===== src/rtl/regfile_pkg.sv =====
// Shared defaults and port-slice helpers for the pipelined CPU register file.
package regfile_pkg;

  localparam int         DEF_DATA_W = 32;
  localparam int         DEF_ADDR_W = 5;
  localparam logic [4:0] REG_ZERO   = 5'd0;

  // Bit offset of port `port` inside a flattened bus of `width`-bit fields.
  function automatic int slice_lsb(input int port, input int width);
    return port * width;
  endfunction

endpackage


===== src/rtl/rf_scoreboard.sv =====
// Pending-write scoreboard: one bit per register, set at issue, cleared at writeback.
module rf_scoreboard
  import regfile_pkg::*;
#(
  parameter int ADDR_W      = DEF_ADDR_W,
  parameter int NUM_RD      = 2,
  parameter int WRITE_FIRST = 1
) (
  input  logic                     clk,
  input  logic                     rst,
  input  logic                     pend_set,
  input  logic [ADDR_W-1:0]        pend_addr,
  input  logic                     we,
  input  logic [ADDR_W-1:0]        waddr,
  input  logic [NUM_RD*ADDR_W-1:0] raddr,
  output logic [NUM_RD-1:0]        rbusy
);

  localparam int DEPTH = 1 << ADDR_W;
  localparam bit WF    = (WRITE_FIRST != 0);

  logic [DEPTH-1:0] r_pend;

  always_ff @(posedge clk) begin
    if (rst) begin
      r_pend <= '0;
    end else begin
      // NOTE: both updates are non-blocking; the later set overrides the earlier clear
      // for the same bit, so a freshly issued producer is never lost to a retiring one.
      if (we) r_pend[waddr] <= 1'b0;
      if (pend_set && (pend_addr != ADDR_W'(REG_ZERO))) r_pend[pend_addr] <= 1'b1;
    end
  end

  for (genvar g = 0; g < NUM_RD; g++) begin : g_busy
    logic [ADDR_W-1:0] w_addr;
    logic              w_fwd;

    assign w_addr   = raddr[slice_lsb(g, ADDR_W) +: ADDR_W];
    assign w_fwd    = WF && we && (waddr == w_addr);
    // A producer retiring this cycle is forwarded, so it no longer blocks decode.
    assign rbusy[g] = r_pend[w_addr] && !w_fwd;
  end

endmodule


===== src/rtl/regfile_sb.sv =====
// Parametrised multi-port register file with write-first forwarding and a pending-write scoreboard.
module regfile_sb
  import regfile_pkg::*;
#(
  parameter int DATA_W      = DEF_DATA_W,
  parameter int ADDR_W      = DEF_ADDR_W,
  parameter int NUM_RD      = 2,
  parameter int WRITE_FIRST = 1
) (
  input  logic                     clk,
  input  logic                     rst,
  input  logic                     we,
  input  logic [ADDR_W-1:0]        waddr,
  input  logic [DATA_W-1:0]        wdata,
  input  logic [NUM_RD*ADDR_W-1:0] raddr,
  output logic [NUM_RD*DATA_W-1:0] rdata,
  output logic [NUM_RD-1:0]        rbusy,
  input  logic                     pend_set,
  input  logic [ADDR_W-1:0]        pend_addr
);

  localparam int DEPTH = 1 << ADDR_W;
  localparam bit WF    = (WRITE_FIRST != 0);

  logic [DATA_W-1:0] r_rf [DEPTH];

  always_ff @(posedge clk) begin
    if (rst) begin
      // NOTE: the whole array is cleared because reads must return 0 after reset;
      // this keeps the storage in flops rather than letting it map to a RAM macro.
      for (int i = 0; i < DEPTH; i++) r_rf[i] <= '0;
    end else if (we && (waddr != ADDR_W'(REG_ZERO))) begin
      r_rf[waddr] <= wdata;
    end
  end

  for (genvar g = 0; g < NUM_RD; g++) begin : g_rd
    logic [ADDR_W-1:0] w_addr;
    logic              w_fwd;

    assign w_addr = raddr[slice_lsb(g, ADDR_W) +: ADDR_W];
    assign w_fwd  = WF && we && (waddr == w_addr);
    assign rdata[slice_lsb(g, DATA_W) +: DATA_W] =
        (w_addr == ADDR_W'(REG_ZERO)) ? '0    :
        w_fwd                         ? wdata :
                                        r_rf[w_addr];
  end

  rf_scoreboard #(
    .ADDR_W      (ADDR_W),
    .NUM_RD      (NUM_RD),
    .WRITE_FIRST (WRITE_FIRST)
  ) u_scoreboard (
    .clk       (clk),
    .rst       (rst),
    .pend_set  (pend_set),
    .pend_addr (pend_addr),
    .we        (we),
    .waddr     (waddr),
    .raddr     (raddr),
    .rbusy     (rbusy)
  );

endmodule


===== config.mk =====
export PLATFORM = asap7
export DESIGN_NAME = regfile_sb
export DESIGN_NICKNAME = d
export VERILOG_FILES = /design/src/rtl/regfile_pkg.sv /design/src/rtl/rf_scoreboard.sv /design/src/rtl/regfile_sb.sv
export SDC_FILE = /design/constraint.sdc
export NUM_CORES = 2
export LEC_CHECK = 0
export ABC_AREA = 1
export BUFFER_PORTS_ARGS = -buffer_cell BUFx2_ASAP7_75t_R
export CORE_MARGIN = 1
export CORE_UTILIZATION = 35
export CORNER = BC
export CTS_CLUSTER_SIZE = 24
export DETAILED_ROUTE_END_ITERATION = 6
export GPL_ROUTABILITY_DRIVEN = 0
export PLACE_DENSITY = 0.61
export SKIP_LAST_GASP = 1
export SYNTH_ARGS = -nofsm -noshare
export SYNTH_HDL_FRONTEND = slang
export SYNTH_HIERARCHICAL = 1
export SYNTH_MINIMUM_KEEP_SIZE = 0
export SYNTH_SLANG_ARGS = --single-unit
export TNS_END_PERCENT = 50

===== constraint.sdc =====
# times in ps, capacitances in fF
create_clock -name clk -period 408 [get_ports clk]
set_clock_uncertainty 20 [all_clocks]
set_input_delay 40.8 -clock clk [delete_from_list [all_inputs] [get_ports clk]]
set_output_delay 40.8 -clock clk [all_outputs]
set_load 2 [all_outputs]

===== asap7_excerpts/config.mk =====
# From asap7/config.mk (excerpt)
# A value set with ?= is a default, which the design's own settings replace.
export DONT_USE_CELLS          = *x1p*_ASAP7* *xp*_ASAP7*
export DONT_USE_CELLS          += SDF* ICG*
export MIN_ROUTING_LAYER       ?= M2
export MIN_CLK_ROUTING_LAYER   ?= M4
export MAX_ROUTING_LAYER       ?= M7

===== asap7_excerpts/tech.lef =====
# From asap7/lef/asap7_tech_1x_201209.lef (excerpt)
LAYER M2
  TYPE ROUTING ;
  DIRECTION HORIZONTAL ;
  WIDTH 0.018 ;
  PITCH 0.045 0.036 ;
END M2
LAYER M3
  TYPE ROUTING ;
  DIRECTION VERTICAL ;
  PITCH 0.036 ;
  WIDTH 0.018 ;
END M3
LAYER M4
  TYPE ROUTING ;
  DIRECTION HORIZONTAL ;
  PITCH 0.048 ;
  WIDTH 0.024 ;
END M4
LAYER M5
  TYPE ROUTING ;
  DIRECTION VERTICAL ;
  PITCH 0.048 ;
  WIDTH 0.024 ;
END M5
LAYER M6
  TYPE ROUTING ;
  DIRECTION HORIZONTAL ;
  PITCH 0.064 ;
  WIDTH 0.032 ;
END M6
LAYER M7
  TYPE ROUTING ;
  DIRECTION VERTICAL ;
  PITCH 0.064 ;
  WIDTH 0.032 ;
  TYPE ROUTING ;
  DIRECTION VERTICAL ;
END M7
# From asap7/lef/asap7sc7p5t_28_R_1x_220121a.lef (excerpt)
SITE asap7sc7p5t
  CLASS CORE ;
  SIZE 0.054 BY 0.270 ;
END asap7sc7p5t

===== asap7_excerpts/setRC.tcl =====
# From asap7/setRC.tcl (excerpt)
# Resistance in kohm and capacitance in fF, per um of wire. Final timing uses extracted values instead.
set_layer_rc -layer M2 -resistance 4.62311E-02 -capacitance 1.84542E-01
set_layer_rc -layer M3 -resistance 3.63251E-02 -capacitance 1.53955E-01
set_layer_rc -layer M4 -resistance 2.03083E-02 -capacitance 1.89434E-01
set_layer_rc -layer M5 -resistance 1.93005E-02 -capacitance 1.71593E-01
set_layer_rc -layer M6 -resistance 1.18619E-02 -capacitance 1.76146E-01
set_layer_rc -layer M7 -resistance 1.25311E-02 -capacitance 1.47030E-01
set_wire_rc -signal -resistance 3.23151E-02 -capacitance 1.73323E-01
set_wire_rc -clock -resistance 5.13971E-02 -capacitance 1.44549E-01

===== asap7_excerpts/cells.lib =====
/* Parts of the Liberty data used for synthesis and timing (excerpt, values as in the source).
   Cells: for some kinds of gate, the type with the most total area after synthesis. Some cells of
   the worst setup path after layout are included. Some of that path's arcs have their delay table,
   with only the index points near the path's slews and loads. Further tables are examples, with
   their first few index points only. All files have the units and conditions of the first. Other
   cells, attributes and tables are omitted. */
/* asap7/lib/NLDM/asap7sc7p5t_AO_RVT_FF_nldm_211120.lib.gz */
library (asap7sc7p5t_AO_RVT_FF_nldm_211120) {
  delay_model : table_lookup;
  capacitive_load_unit (1,ff);
  leakage_power_unit : "1pW";
  time_unit : "1ps";
  voltage_unit : "1V";
  input_threshold_pct_fall : 50;
  input_threshold_pct_rise : 50;
  nom_temperature : 0;
  nom_voltage : 0.77;
  output_threshold_pct_fall : 50;
  output_threshold_pct_rise : 50;
  slew_lower_threshold_pct_fall : 10;
  slew_lower_threshold_pct_rise : 10;
  slew_upper_threshold_pct_fall : 90;
  slew_upper_threshold_pct_rise : 90;
  operating_conditions (PVT_0P77V_0C) {
    process : 1;
    temperature : 0;
    voltage : 0.77;
  }
  lu_table_template (delay_template_7x7_x1) {
    variable_1 : input_net_transition;
    variable_2 : total_output_net_capacitance;
  }
  power_lut_template (power_template_7x7_x1) {
    variable_1 : input_transition_time;
    variable_2 : total_output_net_capacitance;
  }
  cell (AOI21x1_ASAP7_75t_R) {
    area : 0.11664;
    leakage_power () {
      value : 80.7926;
    }
    pin (Y) {
      direction : output;
      function : "(!A1 * !B) + (!A2 * !B)";
      timing () {
        related_pin : "A2";
        timing_sense : negative_unate;
        timing_type : combinational;
        cell_rise (delay_template_7x7_x1) {
          index_1 ("20, 40, 80");
          index_2 ("1.44, 2.88, 5.76");
          values ( \
            "12.7651, 16.7629, 24.143", \
            "15.8286, 20.4805, 28.7235", \
            "20.3459, 26.1667, 36.0269" \
          );
        }
      }
      internal_power () {
        related_pin : "B";
        when : "(!A1 * !A2)";
        rise_power (power_template_7x7_x1) {
          index_1 ("5, 10, 20");
          index_2 ("0.36, 0.72, 1.44");
          values ( \
            "0.3248, 0.329582, 0.334552", \
            "0.319334, 0.321987, 0.326667", \
            "0.323579, 0.324528, 0.326231" \
          );
        }
      }
    }
    pin (A1) {
      direction : input;
      capacitance : 1.23979;
      rise_capacitance : 1.22328;
      fall_capacitance : 1.23979;
    }
    pin (A2) {
      direction : input;
      capacitance : 1.08977;
      rise_capacitance : 1.08884;
      fall_capacitance : 1.08977;
    }
    pin (B) {
      direction : input;
      capacitance : 1.24162;
      rise_capacitance : 1.24162;
      fall_capacitance : 1.23913;
    }
  }
}
/* asap7/lib/NLDM/asap7sc7p5t_INVBUF_RVT_FF_nldm_220122.lib.gz */
library (asap7sc7p5t_INVBUF_RVT_FF_nldm_211120) {
  lu_table_template (delay_template_7x7_x1) {
    variable_1 : input_net_transition;
    variable_2 : total_output_net_capacitance;
  }
  cell (INVx3_ASAP7_75t_R) {
    area : 0.0729;
    pin (Y) {
      direction : output;
      function : "!A";
      timing () {
        related_pin : "A";
        timing_sense : negative_unate;
        timing_type : combinational;
        cell_fall (delay_template_7x7_x1) {
          index_1 ("40, 80");
          index_2 ("23.04, 46.08");
          values ( \
            "32.1808, 49.7489", \
            "41.9186, 62.8259" \
          );
        }
      }
    }
    pin (A) {
      direction : input;
      capacitance : 1.95945;
      rise_capacitance : 1.95867;
      fall_capacitance : 1.95945;
    }
  }
}
/* asap7/lib/NLDM/asap7sc7p5t_OA_RVT_FF_nldm_211120.lib.gz */
library (asap7sc7p5t_OA_RVT_FF_nldm_211120) {
  cell (OAI22x1_ASAP7_75t_R) {
    area : 0.1458;
    leakage_power () {
      value : 120.078;
    }
    pin (Y) {
      direction : output;
      function : "(!A1 * !A2) + (!B1 * !B2)";
    }
    pin (A1) {
      direction : input;
      capacitance : 1.19764;
      rise_capacitance : 1.18129;
      fall_capacitance : 1.19764;
    }
    pin (A2) {
      direction : input;
      capacitance : 1.33519;
      rise_capacitance : 1.33519;
      fall_capacitance : 1.33423;
    }
    pin (B1) {
      direction : input;
      capacitance : 1.10439;
      rise_capacitance : 1.10301;
      fall_capacitance : 1.10439;
    }
    pin (B2) {
      direction : input;
      capacitance : 1.24926;
      rise_capacitance : 1.24926;
      fall_capacitance : 1.23281;
    }
  }
}
/* asap7/lib/NLDM/asap7sc7p5t_SIMPLE_RVT_FF_nldm_211120.lib.gz */
library (asap7sc7p5t_SIMPLE_RVT_FF_nldm_250407) {
  lu_table_template (delay_template_7x7) {
    variable_1 : input_net_transition;
    variable_2 : total_output_net_capacitance;
  }
  cell (NAND2x1_ASAP7_75t_R) {
    area : 0.08748;
    cell_leakage_power : 73.0228;
    leakage_power () {
      value : 73.0228;
    }
    pin (Y) {
      direction : output;
      function : "(!A) + (!B)";
      timing () {
        related_pin : "A";
        timing_sense : negative_unate;
        timing_type : combinational;
        cell_rise (delay_template_7x7) {
          index_1 ("10, 20, 40");
          index_2 ("0.72, 1.44, 2.88");
          values ( \
            "9.39398, 11.4082, 15.3268", \
            "12.2943, 14.6909, 18.764", \
            "16.4925, 19.5726, 24.8797" \
          );
        }
      }
    }
    pin (A) {
      direction : input;
      capacitance : 1.07898;
      rise_capacitance : 1.07898;
      fall_capacitance : 1.04531;
    }
    pin (B) {
      direction : input;
      capacitance : 1.08055;
      rise_capacitance : 1.07894;
      fall_capacitance : 1.08055;
    }
  }
  cell (NOR2x1_ASAP7_75t_R) {
    area : 0.08748;
    pin (Y) {
      direction : output;
      function : "(!A * !B)";
      timing () {
        related_pin : "B";
        timing_sense : negative_unate;
        timing_type : combinational;
        cell_rise (delay_template_7x7) {
          index_1 ("20, 40, 80");
          index_2 ("0.72, 1.44");
          values ( \
            "9.11875, 11.9025", \
            "11.4874, 15.1058", \
            "14.5919, 19.3293" \
          );
        }
      }
    }
    pin (A) {
      direction : input;
      capacitance : 1.08944;
      rise_capacitance : 1.05275;
      fall_capacitance : 1.08944;
    }
    pin (B) {
      direction : input;
      capacitance : 1.10419;
      rise_capacitance : 1.10419;
      fall_capacitance : 1.10223;
    }
  }
}
/* asap7/lib/NLDM/asap7sc7p5t_SEQ_RVT_FF_nldm_220123.lib */
library (asap7sc7p5t_SEQ_RVT_FF_nldm_220123) {
  power_lut_template (passive_power_template_7x1) {
    variable_1 : input_transition_time;
  }
  cell (DFFHQNx1_ASAP7_75t_R) {
    area : 0.2916;
    leakage_power () {
      value : 150.698;
    }
    pin (QN) {
      direction : output;
      function : "IQN";
    }
    pin (CLK) {
      direction : input;
      capacitance : 0.52201;
      rise_capacitance : 0.517449;
      fall_capacitance : 0.52201;
      internal_power () {
        when : "(!D * !QN)";
        fall_power (passive_power_template_7x1) {
          index_1 ("5, 10, 20");
          values ( \
            "0.729938, 0.724046, 0.718802" \
          );
        }
      }
    }
    pin (D) {
      direction : input;
      capacitance : 0.62135;
      rise_capacitance : 0.62135;
      fall_capacitance : 0.619256;
    }
    ff (IQN,IQNN) {
      clocked_on : "CLK";
      next_state : "!D";
    }
  }
}

# The excerpt's cells in the synthesized netlist
# synth_cell_usage
cell_type	n	area_um2
DFFHQNx1	1024	298.598
AOI21x1	866	101.010
OAI22x1	672	97.978
NAND2x1	606	53.013
NOR2x1	397	34.730
INVx3	3	0.219
other types (27)	3710	353.755
all cells	7278	939.302

# Slew, load and delay along the final worst setup path
# With extracted wires. A load is pins plus wire; the timer also models wire resistance, so a delay can differ from the table's value at that load.
# layout_launch
path_kind	input to output
port_arrival_ps	40.8
# layout_path_arcs
cell_type	arc	edges	wire_delay_in_ps	input_slew_ps	fanout	load_cap_fF	cell_delay_ps
BUFx8	A -> Y	rise -> rise	0.1	0.2	26	43.36	23.9
INVx3	A -> Y	rise -> fall	11.4	56.2	21	32.54	37.6
BUFx6f	A -> Y	fall -> fall	18.8	90.2	47	52.39	34.5
NAND2x1	B -> Y	fall -> rise	41.8	137.5	1	1.24	27.9
OAI21x1	A2 -> Y	rise -> fall	0.1	31.1	1	1.16	10.6
NOR2x1	B -> Y	fall -> rise	0.1	24.3	1	1.28	11.9
AOI21x1	A1 -> Y	rise -> fall	0.1	15.1	1	1.35	10.2
NAND2x1	A -> Y	fall -> rise	0.1	27.3	1	1.34	16.1
AOI21x1	A1 -> Y	rise -> fall	0.1	17.3	1	1.40	10.9
AOI21x1	A2 -> Y	fall -> rise	0.2	25.6	1	2.71	17.0
BUFx2	A -> Y	rise -> rise	1.1	23.7	1	2.22	19.0
# layout_capture
t_arrival_ps	334.4
required_ps	347.2
slack_ps	12.8

==> out/metrics.yaml <==
status: "finished, final reports clean"
drt_iter0_drc: 1283
ir_worst_vdd_uv: 5570
wl_m3_um: 16200
finalCritPeriodShare_pct: 96.9
cp-start-kind: "primary input"
hold_viol_final: 0
synthTopCellsByArea: "DFFHQNx1, AOI21x1, OAI22x1"
m4_length_um: 5950
worstHoldPathType: "in -> reg"
critPathArrivalTime_ps: 334
setup_viol: 0
wire_per_inst_um: 4.39
port_buffers: 121
synth_top_area_cell: "DFFHQNx1"
multi_input_area_um2: 556
m2_length_um: 11700
dr.pass1.iters: 6
syn_avg_cell_area_um2: 0.129
fin_setup_tns_ps: 0
leakage_nw: 563
rsz0062_at_grt: "false"
min_period_ps: 395
async_flop_share_pct: 0
regArea_um2: 299
syn_inst: 7278
synth_compound_area_share_pct: 43.7
root_buffer: "BUFx16f"
synth_fp_nets: 7334
h-tree-depth: 2
dieArea_um2: 2890
fmax_mhz: 2530
cp_data_required_time_ps: 347
path_clk_slew_ps: 16
vias: 77662
numCtsBuffers: 54
ant_nets: 0
worstSetupPathType: "in -> out"
synth_xor_xnor_area_share_pct: 0.188
fp-row-count: 191
grt_pass1_vias: 65028
fin_nets: 7350
final_core_util_pct: 37.1
syn2layout_area_growth_pct: 5.49
ys_seq_elements: 1024
cts_tree: "done"
die_w_um: 53.8
num_antenna_cells: 0
gr-usage-all-layers_pct: 13.8
power_density_nw_per_um2: 9480
end_kind: "output pin"
start_util_pct: 35.2
wl_um: 34700
drive_gt1_share_pct: 18.5
drv_slew: 0
synth_top_cell_area_share_pct: 31.8
drc: 0
cts_buffer_depth: 3
hpwl_um: 21200
ctsResizeCount: 0
synth_comb_area_leader: "compound AO/OA/AOI/OAI gates"
core_um2: 2670
relSlewSlack_pct: 13.8
worst_slew_pin_slew_ps: 276
via_per_inst: 9.82
clock-sinks: 1024
gr-total-overflow: 0
seq_area_frac_synth_pct: 31.8
nFillCells: 12265
grt_first_pass_wirelength_um: 47300
synth.distinct_cells: 33
synthSimpleGateAreaFrac_pct: 15.3
grt_max_degree: 78
synthAdderAreaFrac_pct: 0
crit_fanout: 47
die_h_um: 53.8
boundaryPins: 122
clk_latency_ps: 80
syn_area_um2: 939
ys.flop_type: "DFFHQNx1"
cap_violations: 0
synth_warnings: 33
## state kept, by name, indices dropped and copies added, names as in the netlist
| signal | flops |
|---|---|
| r_rf | 992 |
| u_scoreboard/r_pend | 32 |
## synth_stat cells (162+ instances only)
cell,count
DFFHQNx1,1024
AOI21x1,866
OAI21x1,730
OAI22x1,672
BUFx2,620
NAND2x1,606
AO21x1,552
INVx1,487
NOR2x1,397
AO22x1,231
OA21x2,218
AND2x2,180
OR4x1,162
## cells by family (layout without fill, tap and decap cells)
logic type                after synthesis  count (layout)
xor gates and xnor gates               11              11
buffers and inverters                1262            1319
and+or+nand+nor                      1565            1565
AOI/OAI and AO/OA                    3416            3416
DFF                                  1024            1024
## metal layers
metal | vias up | global-route usage, % | share of wire, %
M4 | 684 | 6.36 | 17
M2 | 44017 | 31.7 | 34
M7 | - | 0 | 0.0029
M6 | 2 | 0 | 0.086
M1 | 25562 | - | -
M3 | 7373 | 27.3 | 47
M5 | 24 | 2.08 | 2.4
## cells in the final DEF (no fill, tap or decap), drive strengths merged, types with 162 or more instances in the layout
cell type and instances:
BUF 805, AND2 182, NOR2 399, OA21 218, AO22 231, OAI21 730
NAND2 641, DFFHQN 1024, AO21 552, OAI22 672, INV 514, AOI21 866
OR4 162
## final timing paths
check / cells past startpoint / slack (ps) / endpoint / from
worst max-delay path: 11 / 13 / rdata[19] / raddr[0]
worst min-delay path: 5 / 9 / r_rf[15][2]$_SDFFCE_PN0P_ / wdata[2]
worst min register to register: 1 / 14 / r_rf[21][25]$_SDFFCE_PN0P_ / r_rf[21][25]$_SDFFCE_PN0P_
worst max register to register: 4 / 285 / u_scoreboard/r_pend[25]$_SDFF_PP0_ / u_scoreboard/r_pend[25]$_SDFF_PP0_
## worst max-delay path, stage by stage
cell	delay, ps
BUFx8	24
INVx3	38
BUFx6f	34
NAND2x1	28
OAI21x1	11
NOR2x1	12
AOI21x1	10
NAND2x1	16
AOI21x1	11
AOI21x1	17
BUFx2	19
## layout make-up
cell class / instances / area share, %
Clock inverter: 11 / 0.0927
Inverter: 503 / 2.30
Sequential cell: 1024 / 30.1
Clock buffer: 86 / 3.05
Multi-Input combinational cell: 4992 / 56.1
Tap cell: 575 / 1.69
Timing Repair Buffer: 719 / 6.59
## repair_timing
action	CTS	global route
setup buffers	0	0
hold buffers	239	0
hold endpoints to repair	413	0
## report_power, final
part	leakage (nW)	total (mW)	switching, mW	internal [mW]
combinational	363	1.83	1.22	0.608
clock	31.6	3.71	1.48	2.23
sequential	169	3.85	0.0322	3.82
total	563	9.39	2.73	6.66
## through the flow
| stage | std cells | hold slack [ps] | setup slack [ps] | total power, mW | area, um^2 |
|---|---|---|---|---|---|
| detailed placement | 7574 | 14.3 | 39.8 | 5.73 | 942 |
| global route | 7910 | 8.88 | 7.15 | 9.50 | 991 |
| floorplan | 7278 | 13.2 | 128 | 5.35 | 939 |
| finish | 7910 | 8.69 | 12.8 | 9.39 | 991 |
| CTS | 7910 | 0.362 | 40.5 | 9.33 | 991 |
| global placement | 7574 | 14.0 | 41.7 | 5.72 | 942 |
Power figures use the tool's default switching activity.
